`src/rtl/keypad_front_end.sv`:
```
// Keypad input conditioning: 2-FF synchronizers, shared vector debouncer,
// single-digit press FSM and prioritised control pulse generation.
module keypad_front_end #(
  parameter int unsigned DEBOUNCE_CYCLES = 4,
  parameter int unsigned CNT_W           = $clog2(DEBOUNCE_CYCLES)
) (
  input  logic       clk,
  input  logic       hard_rst_n,
  input  logic [9:0] raw_keys,
  input  logic       raw_enter,
  input  logic       raw_clr,
  input  logic       raw_rst,
  output logic [9:0] keypad,
  output logic       enter,
  output logic       clr,
  output logic       rst,
  output logic       multi_err
);

  typedef enum logic [1:0] {StIdle, StPressed, StBlocked} state_e;

  logic [12:0]      r_sync1;
  logic [12:0]      r_sync2;
  logic [12:0]      r_cand;
  logic [CNT_W-1:0] r_cnt;
  logic [12:0]      r_stable;
  logic [2:0]       r_ctl_prev;
  state_e           r_state;
  logic [9:0]       r_keypad;
  logic             r_multi_err;
  logic             r_enter;
  logic             r_clr;
  logic             r_rst;

  state_e     w_state_nxt;
  logic [9:0] w_keypad_nxt;
  logic       w_multi_err_nxt;
  logic [9:0] w_d;
  logic       w_d_onehot;
  logic [2:0] w_ctl_rise;

  always_ff @(posedge clk or negedge hard_rst_n) begin
    if (!hard_rst_n) begin
      r_sync1  <= '0;
      r_sync2  <= '0;
      r_cand   <= '0;
      r_cnt    <= '0;
      r_stable <= '0;
    end else begin
      r_sync1 <= {raw_rst, raw_clr, raw_enter, raw_keys};
      r_sync2 <= r_sync1;
      // One counter for all 13 bits: any change restarts acceptance for every key.
      if (r_sync2 != r_cand) begin
        r_cand <= r_sync2;
        r_cnt  <= '0;
      end else if (r_cnt != CNT_W'(DEBOUNCE_CYCLES - 1)) begin
        r_cnt <= r_cnt + CNT_W'(1);
      end else begin
        r_stable <= r_cand;
      end
    end
  end

  assign w_d        = r_stable[9:0];
  assign w_d_onehot = (w_d != '0) && ((w_d & (w_d - 10'd1)) == '0);

  always_comb begin
    w_state_nxt     = r_state;
    w_keypad_nxt    = r_keypad;
    w_multi_err_nxt = 1'b0;
    unique case (r_state)
      StIdle: begin
        if (w_d_onehot) begin
          w_state_nxt  = StPressed;
          w_keypad_nxt = w_d;
        end else if (w_d != '0) begin
          w_state_nxt     = StBlocked;
          w_multi_err_nxt = 1'b1;
        end
      end
      StPressed: begin
        if (w_d == '0) begin
          w_state_nxt  = StIdle;
          w_keypad_nxt = '0;
        end else if (w_d != r_keypad) begin
          w_state_nxt     = StBlocked;
          w_keypad_nxt    = '0;
          w_multi_err_nxt = 1'b1;
        end
      end
      StBlocked: begin
        // Only a full release re-arms digit acceptance.
        w_keypad_nxt = '0;
        if (w_d == '0) begin
          w_state_nxt = StIdle;
        end
      end
      default: begin
        w_state_nxt  = StIdle;
        w_keypad_nxt = '0;
      end
    endcase
  end

  // Bit order {rst, clr, enter}; same-cycle losers are dropped.
  assign w_ctl_rise = r_stable[12:10] & ~r_ctl_prev;

  always_ff @(posedge clk or negedge hard_rst_n) begin
    if (!hard_rst_n) begin
      r_state     <= StIdle;
      r_keypad    <= '0;
      r_multi_err <= 1'b0;
      r_ctl_prev  <= '0;
      r_enter     <= 1'b0;
      r_clr       <= 1'b0;
      r_rst       <= 1'b0;
    end else begin
      r_state     <= w_state_nxt;
      r_keypad    <= w_keypad_nxt;
      r_multi_err <= w_multi_err_nxt;
      r_ctl_prev  <= r_stable[12:10];
      r_clr       <= w_ctl_rise[1];
      r_enter     <= w_ctl_rise[0] & ~w_ctl_rise[1];
      r_rst       <= w_ctl_rise[2] & ~w_ctl_rise[1] & ~w_ctl_rise[0];
    end
  end

  assign keypad    = r_keypad;
  assign multi_err = r_multi_err;
  assign enter     = r_enter;
  assign clr       = r_clr;
  assign rst       = r_rst;

endmodule
```
`config.mk`:
```
export PLATFORM = ihp-sg13g2
export DESIGN_NAME = keypad_front_end
export DESIGN_NICKNAME = d
export VERILOG_FILES = /design/src/rtl/keypad_front_end.sv
export SDC_FILE = /design/constraint.sdc
export NUM_CORES = 1
export LEC_CHECK = 0
export ABC_AREA = 1
export BUFFER_PORTS_ARGS = -buffer_cell sg13g2_buf_2
export CAP_MARGIN = 5
export CORE_ASPECT_RATIO = 1.75
export CORE_UTILIZATION = 51
export DETAILED_ROUTE_END_ITERATION = 10
export PLACE_DENSITY = 0.77
export SYNTH_ARGS = -nofsm -noshare
export SYNTH_HDL_FRONTEND = slang
export SYNTH_SLANG_ARGS = --single-unit
```
`constraint.sdc`:
```
create_clock -name clk -period 1.1 [get_ports clk]
set_input_delay 0.165 -clock clk [delete_from_list [all_inputs] [get_ports clk]]
set_output_delay 0.165 -clock clk [all_outputs]
set_load 0.05 [all_outputs]
```
* Word-level counts from Yosys, hierarchy flattened
Index checks and enable logic that the tools add are counted.
** Cells by class
- Add/subtract/negate cells :: 2
- Multipliers :: 0
- Div/mod/pow operators :: 0
- Magnitude comparators :: 0
- Equality and inequality tests :: 9
- Shift-type cells :: 0
- Mux-type cells :: 17
- Bitwise gates (word level) :: 10
- Reductions and logical operators :: 9
** Operator list (count)
- $mux W10 :: 3
- $logic_not A10 Y1 :: 2
- $pmux W10 S2 :: 1
- $mux W2 :: 7
- $ne A13 B13 Y1 :: 1
- $and A10 B10 Y10 :: 1
- $ne A10 B10 Y1 :: 1
- $reduce_bool A10 Y1 :: 1
- $sub A10 B1 Y10 const B :: 1
- $ne A2 B2 Y1 const B :: 3
- $ne A3 B3 Y1 const B :: 2
- $pmux W2 S3 :: 1
- $mux W1 :: 4
- $not A1 Y1 :: 4
- $reduce_and A2 Y1 :: 2
- $and A1 B1 Y1 :: 3
- $and A3 B3 Y3 :: 1
- $not A3 Y3 :: 1
- $reduce_and A3 Y1 :: 1
- $add A2 B1 Y2 const B :: 1
- $eq A2 B1 Y1 const B :: 1
- $eq A2 B2 Y1 const B :: 1
- $logic_not A2 Y1 :: 1
- $pmux W1 S2 :: 1
- other kinds (2) :: 2
** Storage, ports and cells
- Flip-flop bits (word level) :: 73
- Bits in latches :: 0
- Memory bits (writable) :: 0
- Memory bits (read-only) :: 0
- Bits of input ports :: 15
- Output and inout bits :: 14
- Word-level logic and storage cells :: 59
- Memories kept :: 0

* Logic depth before layout (Yosys ltp)
Gate-level depths: netlist (run 1).
- Word-level depth :: 6
- Depth in mapped cells :: 14
- Depth with buffers taken out :: 14

* Worst setup path after synthesis (run 1)
OpenSTA, ideal clock, no wires.
- Path type :: register -> register
- From :: register r_stable[0]
- To :: register r_keypad[5], in the netlist keypad[5]
- Setup time :: 117 ps
- Data arrival time :: 1088 ps
- Required time :: 983 ps
- Slack :: -105 ps
- Stages on the path, launching flop included :: 12
- Buffers on the path :: 1
- Clock period less this slack :: 1205 ps
- Cells stage by stage :: dfrbpq_1 nor2_2 nand4_1 nor2_2 nand2_2 nand2_1 nor2b_2 nand3_1 nor2b_2 buf_8 nand2_2 nand2_1
** Between the ends
- Cells in the longest elaborated chain, start to end :: 6
- Elaborated cells between the ends (all ways) :: 12
- Classes of those cells :: add/sub (1); eq/ne (3); mux (2); bitwise (1); reduce/logical (5)
** Ends and longest elaborated chain
- start, declared :: RTL line 26 : logic [12:0] r_stable;
- start signal, assigned :: RTL line 59 : r_stable <= r_cand;
- $sub A10 B1 Y10 :: RTL line 65 : assign w_d_onehot = (w_d != '0) && ((w_d & (w_d - 10'd1)) == '0);
- $and A10 B10 Y10 :: RTL line 65
- $logic_not A10 Y1 :: RTL line 65
- $logic_and A1 B1 Y1 :: RTL line 65
- $ne A2 B2 Y1 (no line)
- $reduce_and A2 Y1 (no line)
- end signal, assigned :: RTL line 119 : r_keypad <= w_keypad_nxt;
- end, declared :: RTL line 29 : logic [9:0] r_keypad;
Parallel ways exist; a longest one is shown, timed or not.
A chain may end at the register's enable or synchronous reset.

* Final worst setup path (run 1)
- From :: register r_stable[1]
- To :: register r_keypad[1], in the netlist keypad[1]
Same word-level chain as after synthesis.

==> reports/summary.txt, run 1 <==
Root buf cell: buf_4
Pin count of the biggest net entering global routing: 17
Max Used Layer: Metal4
Wire per inst: 18.6 um
Number of global-route vias before repair: 1,875
Clock sink count: 73
R2R Path Start: r_stable[1]
Clock skew: 0.00446 ns
Clock insertion delay at the later pin of the skew report: 0.33 ns
RSZ-0062 raised after global routing: true
Failing checks: max-fanout violations, negative setup slack
Share of the yosys chip area belonging to registers: 69.8%
Pint: 0.00487 W
I/O pin total: 29
Slew @ Worst Pin: 0.211 ns
Global-route usage over all layers: 5.82%
Yosys warns: 1
Max-slew headroom: 91.6%
Crit path capture type: register
Pre-CTS setup slack: -0.210 ns
Final Hold Viols: 0
CTS tree: done
NetSw: 0.000778 W
# port buffers: 28
Synthesized cell area: 5120 sq um
Final nets: 360
Combinational power share: 2.3%
CP Depth: 12
Final setup violation count: 26
Tap Cells: 0
Worst-path clk slew: 0.03 ns
Yosys cell types: 22
Vias post-DR: 1,774
Worst path bufs/invs: 2
Max-fanout violation count: 1
Routed wl Metal3: 2260 um
Grt ovf: 0
Longest Clk Path Bufs: 2
Synthesis-stage register bit count: 73
Critical Path Start Type: register
Worst hold-check path type: primary input to asynchronous set/reset pin
Fmax: 763 MHz
H-tree Lvls: 4
CP cell instances: nor2_2 -> nand4_1 -> buf_2 -> nor2_2 -> nand2_2 -> nand2_2 -> nor2b_2 -> nand3_1 -> nor2b_2 -> buf_8 -> nand2_2 -> nand2_2
Mean post-synth cell area: 22.0 sq um
Synth-to-Final Area Change: 29.4%
Chip height: 168 um
Core box area: 9690 sq um
Final min period: 1.31 ns
Worst R2R End: keypad[1]
First-pass GRT wire length: 11,500 um
Cell count after synthesis: 233
Post-Syn Nets: 248
Via/cell ratio: 4.97
Tcrit/Tclk final: 119%
Largest delay share family, worst path: simple AND/OR/NAND/NOR gates
Gpl congestion: 0.472
Number of max-cap violations: 0
Wl on Metal2: 4230 um
Setup Crit Path Kind: register to register
Leak: 246 nW
Worst R2R Path Depth: 12
# placed instances: 306
Worst setup margin: -0.211 ns
Slowest CP cell: dfrbpq_2
Critical path data required time: 1.32 ns
Die ar.: 18,600 sq um
CP max FO: 7
WL Metal4: 161 um
Final WL: 6660 um
P per Cell Area: 852 nW/um^2
Most frequent cells in the layout: 62 x dfrbpq_1, 57 x buf_1, 39 x buf_2
Routed Antenna Nets: 0
Drt drc: 0
Ratio of cells with drive above 1 in the final layout: 28.9%
Rows: 34
Final HPWL DP: 4880 um
Die width: 111 um
Post-layout util: 68.4%
Run status: finished with violations
N_diodes: 0
Layout filler cell count: 423
Net Sw Frac: 13.8%
Slew Limit Fails: 0
CTS Buf Count: 17
Clk pwr share: 33.4%
Final std cells w/o fill: 357
Worst path max stage delay: 0.20 ns
DRT Pass-1 Iters: 4
Most used cell, CP: nand2_2
Commonest non-fill, non-tap cell in the layout: dfrbpq_1
Initial core utilization: 52.9%
Initial antenna violation count: 0
WP data arrival: 1.53 ns
R2R Setup Slk: -0.21 ns
Initial DRC Count: 88
Max IR drop VDD: 6520 uV
Reg power frac: 64.4%
-- final cells by class --
| cell class | count | area (sq um) | share of cell area, % |
|---|---|---|---|
| sequential | 73 | 3600 | 54.3 |
| multi-input combinational | 126 | 1380 | 20.8 |
| timing repair buffer | 109 | 1080 | 16.2 |
| clock buffer | 24 | 443 | 6.68 |
| inverter | 18 | 98.0 | 1.48 |
| clock inverter | 7 | 38.1 | 0.575 |
-- state kept, by name, indices dropped and copies added, names as in the netlist --
name and flops:
r_ctl_prev 3, r_stable 13, r_sync2 13, r_state 2, multi_err 1, r_cand 13, clr 1, enter 1
keypad 10, rst 1, r_cnt 2, r_sync1 13
-- cell usage after synthesis --
cell | instances | share of area [%]
dfrbpq_1 | 73 | 70
nand4_1 | 4 | 0.85
nand2_2 | 11 | 2.3
o21ai_1 | 4 | 0.71
a21oi_1 | 3 | 0.53
nand2_1 | 44 | 6.2
inv_1 | 18 | 1.9
nor2_1 | 4 | 0.57
nand2b_1 | 3 | 0.53
buf_1 | 13 | 1.8
nor2_2 | 2 | 0.42
nor4_1 | 2 | 0.42
xnor2_1 | 18 | 5.1
buf_8 | 1 | 0.46
nand3_1 | 8 | 1.4
nor2b_1 | 4 | 0.71
a22oi_1 | 1 | 0.21
xor2_1 | 3 | 0.85
nor2b_2 | 2 | 0.50
nor3_1 | 2 | 0.35
mux2_1 | 11 | 3.9
buf_2 | 2 | 0.35
-- worst register-to-register path, stage delays in order (launching register included) --
cell      delay, ns
dfrbpq_2       0.20
nor2_2         0.07
nand4_1        0.10
buf_2          0.12
nor2_2         0.06
nand2_2        0.07
nand2_2        0.04
nor2b_2        0.11
nand3_1        0.12
nor2b_2        0.12
buf_8          0.12
nand2_2        0.05
nand2_2        0.03
-- worst max-delay path by stage --
| stage | end | start | slack, ns |
|---|---|---|---|
| global placement | keypad[9] | r_stable[0] | -0.13 |
| finish | keypad[1] | r_stable[1] | -0.21 |
| detailed placement | keypad[7] | r_stable[0] | -0.21 |
| global route | keypad[2] | r_stable[1] | -0.32 |
| CTS | keypad[2] | r_stable[1] | -0.17 |
| floorplan | keypad[5] | r_stable[0] | -0.08 |
-- metal layers --
layer	GRT usage, %	vias to the layer above
Metal3	7.46	34
Metal5	0	-
Metal1	-	1037
Metal2	16.9	703
Metal4	0.153	0
-- cell families (layout without fill, tap and decap cells) --
family	count (synthesis)	count (layout)	share of synthesized area (%)
buffers and inverters	34	158	4.57
muxes	11	11	3.90
xor gates and xnor gates	21	21	5.95
AOI/OAI and AO/OA	8	8	1.45
and+or+nand+nor	86	86	14.3
DFF	73	73	69.8
-- metrics by stage --
step	area [sq um]	setup TNS [ns]	hold WS (ns)	total power (W)
final	6630	-2.96	0.179	0.00565
after global routing	6630	-5.34	0.178	0.00584
after CTS	6590	-2.59	0.178	0.00569
after detailed placement	5760	-3.76	0.184	0.00376
after global placement	5760	-2.40	0.184	0.00376
after floorplan	5140	-0.844	0.184	0.00369
-- power groups by stage --
stage | Sequential [W] | Combinational (W) | Clock [W]
floorplan | 0.00366 | 0.0000339 | 0
global placement | 0.00366 | 0.0000971 | 0
detailed placement | 0.00366 | 0.000100 | 0
CTS | 0.00363 | 0.000130 | 0.00193
global route | 0.00364 | 0.000144 | 0.00206
finish | 0.00364 | 0.000128 | 0.00189
-- repair_timing --
action | 4_1_cts | 5_1_grt
pin swaps | 10 | 4
hold buffers | 13 | 0
setup endpoints to repair | 26 | 28
hold endpoints to repair | 13 | 0
setup buffers | 9 | 1
gates resized for setup | 9 | 21
(Power assumes the default switching activity.)
==> run 2: changes to the inputs <==
- ABC_AREA: 1 -> not set
- HOLD_SLACK_MARGIN: not set -> 0.12
- SKIP_LAST_GASP: not set -> 1
==> reports/summary.txt, run 2 <==
Run status: finished with violations
Failing checks: max-fanout violations, negative setup slack
Max-slew headroom: 89.2%
Synthesized cell area: 5150 sq um
Mean post-synth cell area: 24.9 sq um
Clock skew: 0.00529 ns
Clock insertion delay at the later pin of the skew report: 0.33 ns
Most frequent cells in the layout: 62 x dfrbpq_1, 61 x buf_1, 46 x buf_2
CP Depth: 9
P per Cell Area: 844 nW/um^2
Post-synthesis compound-gate area fraction: 5.39%
Max IR drop VDD: 5230 uV
Sum Neg Setup Slack: -5.46 ns
CP cell instances: buf_2 -> buf_8 -> nor2_2 -> a221oi_1 -> a221oi_1 -> nand4_1 -> buf_2 -> and3_1 -> a21o_1
Leak: 242 nW
XOR/XNOR Fraction of Synth Area: 6.48%
Grt ovf: 0
Die width: 111 um
CTS Buf Count: 17
Post-Syn Nets: 222
RSZ-0062 raised after global routing: true
Number of global-route vias before repair: 1,964
Wire per inst: 22.6 um
N_diodes: 0
Die ar.: 18,600 sq um
Layout filler cell count: 417
H-tree Lvls: 4
Fraction of synthesized area in multiplexers: 4.68%
Area contributors post-synth: dfrbpq_1 69%, xor2_1 4.2%, mux2_1 3.5%
Final HPWL DP: 5500 um
Share of the yosys chip area belonging to registers: 69.4%
WP data arrival: 1.61 ns
Initial antenna violation count: 0
Rows: 34
Critical path data required time: 1.32 ns
Number of max-cap violations: 0
Worst path bufs/invs: 3
Tap Cells: 0
Gpl congestion: 0.457
Slowest CP cell: nand4_1
I/O pin total: 29
Max-fanout violation count: 1
Root buf cell: buf_4
Fmax: 719 MHz
Synthesis-stage register bit count: 73
Worst setup margin: -0.291 ns
Yosys warns: 1
Setup Crit Path Kind: register to register
Most frequent cells after synthesis: 73 x dfrbpq_1, 15 x xor2_1, 13 x buf_1, 11 x a21o_1
Wl on Metal2: 4960 um
# port buffers: 28
Critical Path Start Type: register
Total power: 0.00566 W
Drt drc: 0
Yosys top cell by area: dfrbpq_1
Final WL: 7670 um
Routed Antenna Nets: 0
Global-route usage over all layers: 6.44%
Clock sink count: 73
Top-count cell post-synth: dfrbpq_1
Cell count after synthesis: 207
Yosys cell types: 25
First-pass GRT wire length: 12,800 um
Worst Hold Path Cells: 0
Largest family of logic cells by synthesized area: simple AND/OR/NAND/NOR gates
Routed wl Metal3: 2510 um
Pre-CTS setup slack: -0.309 ns
Slew @ Worst Pin: 0.270 ns
Worst hold-check path type: register to register
Longest Clk Path Bufs: 2
Tcrit/Tclk final: 126%
CP max FO: 8
Worst-path clk slew: 0.03 ns
Final setup violation count: 26
Slew Limit Fails: 0
WL Metal4: 199 um
Final nets: 342
Largest delay share family, worst path: compound AO/OA/AOI/OAI gates
Chip height: 168 um
Crit path capture type: register
Post-synth top area share: 69.4%
Simple-gate portion of the synthesized area: 10.4%
Final min period: 1.39 ns
Core box area: 9690 sq um
Via/cell ratio: 5.46
Commonest non-fill, non-tap cell in the layout: dfrbpq_1
Pin count of the biggest net entering global routing: 17
CTS tree: done
Final Hold Viols: 0
Initial core utilization: 53.2%
Synth-to-Final Area Change: 30.1%
Worst path max stage delay: 0.23 ns
Ratio of cells with drive above 1 in the final layout: 27.4%
Vias post-DR: 1,856
Worst R2R Path Depth: 9
Initial DRC Count: 111
DRT Pass-1 Iters: 4
Top FF cell, synth: dfrbpq_1
[run 2: cell count changes after synthesis, moves of 10 or more]
cell	delta
xor2_1	+12
nand2_1	-41
nand2_2	-11
a21o_1	+11
xnor2_1	-10
inv_1	-10
and3_1	+10
[run 2: cell families after synthesis]
kind of cell,Yosys count
mux,13
xor+xnor,23
flops,73
simple gates,48
buf+inv,25
compound gates,25
[run 2: final cells by class]
class	count	area (sq um)	area share, %
Clock buffer	25	450	6.71
Timing Repair Buffer	118	1150	17.1
Multi-Input combinational cell	109	1430	21.3
Sequential cell	73	3600	53.6
Clock inverter	7	38.1	0.568
Inverter	8	43.5	0.650
[run 2: layer usage]
layer   GRT usage (%)  share of wire [%]  vias to the layer above
Metal5              0                  0                        -
Metal3           7.57                 33                       41
Metal4         0.0507                2.6                        0
Metal2           19.6                 65                      791
Metal1              -                  -                     1024
[run 2: per-stage QoR]
step | hold slack (ns) | instances | instance area (sq um) | utilization [%]
2_1_floorplan | 0.184 | 207 | 5170 | -
3_3_place_gp | 0.184 | 284 | 5800 | 59.9
3_5_place_dp | 0.184 | 284 | 5800 | 59.9
4_1_cts | 0.187 | 340 | 6700 | 69.1
5_1_grt | 0.195 | 340 | 6700 | 69.2
6_report | 0.191 | 340 | 6700 | 69.2
[run 2: worst paths after layout]
| check | startpoint | end | slack [ns] |
|---|---|---|---|
| setup / recovery | r_stable[2] | keypad[1] | -0.29 |
| hold / removal | r_sync1[3] | r_sync2[3] | 0.19 |
| setup reg to reg | r_stable[2] | keypad[1] | -0.29 |
| hold reg to reg | r_sync1[3] | r_sync2[3] | 0.19 |
| max in group asynchronous | hard_rst_n | multi_err | 0.29 |
| min in group asynchronous | hard_rst_n | r_sync1[1] | 0.44 |
[run 2: power by group]
group / total, W / switching (W) / internal [W]
Clock: 0.00190 / 0.000708 / 0.00120
Combinational: 0.000127 / 0.0000573 / 0.0000697
Sequential: 0.00363 / 0.0000183 / 0.00361
Total: 0.00566 / 0.000784 / 0.00488
[run 2: worst register-to-register path: stages (launching register included)]
cell and delay (ns):
dfrbpq_1 0.18, buf_2 0.09, buf_8 0.08, nor2_2 0.05
a221oi_1 0.08, a221oi_1 0.21, nand4_1 0.23, buf_2 0.16
and3_1 0.10, a21o_1 0.10
[run 2: timing repair]
item | 4_1_cts | 5_1_grt
gates cloned | 0 | 0
pin swaps | 23 | 12
setup buffers | 14 | 4
setup endpoints to repair | 26 | 28
hold buffers | 14 | 0
endpoints found under the hold margin | 15 | 0
resized for setup | 15 | 7
==> run 3: changes to the inputs <==
- RECOVER_POWER: not set -> 50
==> reports/summary.txt, run 3 (same netlist as run 2, synthesis figures left out) <==
Number of global-route vias before repair: 1,964
Grt ovf: 0
Leak: 241 nW
Tcrit/Tclk final: 126%
Largest delay share family, worst path: compound AO/OA/AOI/OAI gates
CP cell instances: buf_2 -> buf_8 -> nor2_2 -> a221oi_1 -> a221oi_1 -> nand4_1 -> buf_2 -> and3_1 -> a21o_1
Run status: finished with violations
Pin count of the biggest net entering global routing: 17
Post-layout util: 69.1%
Worst setup margin: -0.286 ns
Tap Cells: 0
Worst Hold Path Cells: 0
Global-route usage over all layers: 6.44%
P per Cell Area: 845 nW/um^2
WL Metal4: 224 um
Core box area: 9690 sq um
Vias post-DR: 1,853
Final setup violation count: 26
Worst R2R Path Depth: 9
Reg area: 3590 sq um
Fmax: 721 MHz
Number of max-cap violations: 0
Ratio of cells with drive above 1 in the final layout: 26.2%
Routed Antenna Nets: 0
RSZ-0062 raised after global routing: true
Final min period: 1.39 ns
R2R Setup Slk: -0.29 ns
Final HPWL DP: 5500 um
Worst R2R End: keypad[1]
Setup Crit Path Kind: register to register
Critical Path Start Type: register
Final std cells w/o fill: 340
N_diodes: 0
Crit path capture type: register
Worst-path clk slew: 0.03 ns
First-pass GRT wire length: 12,800 um
Initial antenna violation count: 0
Max-slew headroom: 89.2%
I/O pin total: 29
Multi-input logic area: 1430 sq um
Gpl congestion: 0.457
CTS tree: done
HP Start: r_sync1[3]
Slew @ Worst Pin: 0.271 ns
Longest Clk Path Bufs: 2
Slew Limit Fails: 0
Clock insertion delay at the later pin of the skew report: 0.33 ns
Clock skew: 0.00491 ns
Max-fanout violation count: 1
Initial core utilization: 53.2%
# port buffers: 28
Commonest non-fill, non-tap cell in the layout: buf_1
H-tree Lvls: 4
R2R Path Start: r_stable[2]
Via/cell ratio: 5.45
Drt drc: 0
Worst path bufs/invs: 3
Rows: 34
Final nets: 342
Clock sink count: 73
Wl on Metal2: 4930 um
Die width: 111 um
Root buf cell: buf_4
Critical path data required time: 1.32 ns
Max Used Layer: Metal4
Layout filler cell count: 419
Failing checks: max-fanout violations, negative setup slack
Chip height: 168 um
# placed instances: 284
Final Hold Viols: 0
Initial DRC Count: 112
Synth-to-Final Area Change: 29.9%
Pre-CTS setup slack: -0.309 ns
Most frequent cells in the layout: 64 x buf_1, 63 x dfrbpq_1, 43 x buf_2
CP max FO: 8
DRT Pass-1 Iters: 4
Worst hold-check path type: register to register
Die ar.: 18,600 sq um
WP data arrival: 1.61 ns
CTS Buf Count: 17
Routed wl Metal3: 2510 um
Hold path endpoint: r_sync2[3]
Max IR drop VDD: 5230 uV
Slowest CP cell: nand4_1
Worst path max stage delay: 0.22 ns
Wire per inst: 22.5 um
Final WL: 7660 um
run 3: cell types whose count changed in the layout (fill, tap and decap cells not counted):
cell / before / now
buf_2: 46 / 43
dfrbpq_1: 62 / 63
buf_1: 61 / 64
dfrbpq_2: 11 / 10
run 3: worst max-delay path by stage:
stage,from,endpoint,slack [ns],cells after the start
detailed placement,r_stable[3],keypad[4],-0.31,8
global route,r_stable[2],keypad[4],-0.38,9
global placement,r_stable[3],keypad[1],-0.30,8
floorplan,r_sync2[7],r_stable[9],-0.17,7
CTS,r_stable[3],keypad[4],-0.26,8
finish,r_stable[2],keypad[1],-0.29,9
run 3: what timing repair did:
item | CTS | global route
gates resized for setup | 15 | 7
setup buffers | 14 | 4
endpoints found under the hold margin | 15 | 0
pin swaps | 23 | 12
hold buffers | 14 | 0
endpoints found under the setup margin | 26 | 28
gates cloned | 0 | 0
run 3: layout make-up:
cell class | instances | share of cell area (%)
Clock buffer | 25 | 6.72
Clock inverter | 7 | 0.569
Inverter | 8 | 0.650
Multi-Input combinational cell | 109 | 21.3
Sequential cell | 73 | 53.7
Timing Repair Buffer | 118 | 17.1
run 3: stage by stage:
| stage | area, sq um | hold slack [ns] | power, W | setup TNS (ns) |
|---|---|---|---|---|
| 6_report | 6700 | 0.191 | 0.00566 | -5.42 |
| 3_3_place_gp | 5800 | 0.184 | 0.00376 | -5.00 |
| 2_1_floorplan | 5170 | 0.184 | 0.00369 | -3.52 |
| 5_1_grt | 6700 | 0.195 | 0.00583 | -8.66 |
| 4_1_cts | 6700 | 0.187 | 0.00571 | -4.60 |
| 3_5_place_dp | 5800 | 0.184 | 0.00376 | -5.48 |
run 3: power breakdown:
group          total (W)  switching (W)  internal (W)
combinational   0.000126      0.0000572     0.0000684
clock            0.00190       0.000707       0.00120
sequential       0.00363      0.0000182       0.00361
total            0.00566       0.000783       0.00487
run 3: routing by layer:
layer	vias up	track usage, %
Metal1	1023	-
Metal2	785	19.6
Metal3	45	7.57
Metal4	0	0.0507
Metal5	-	0
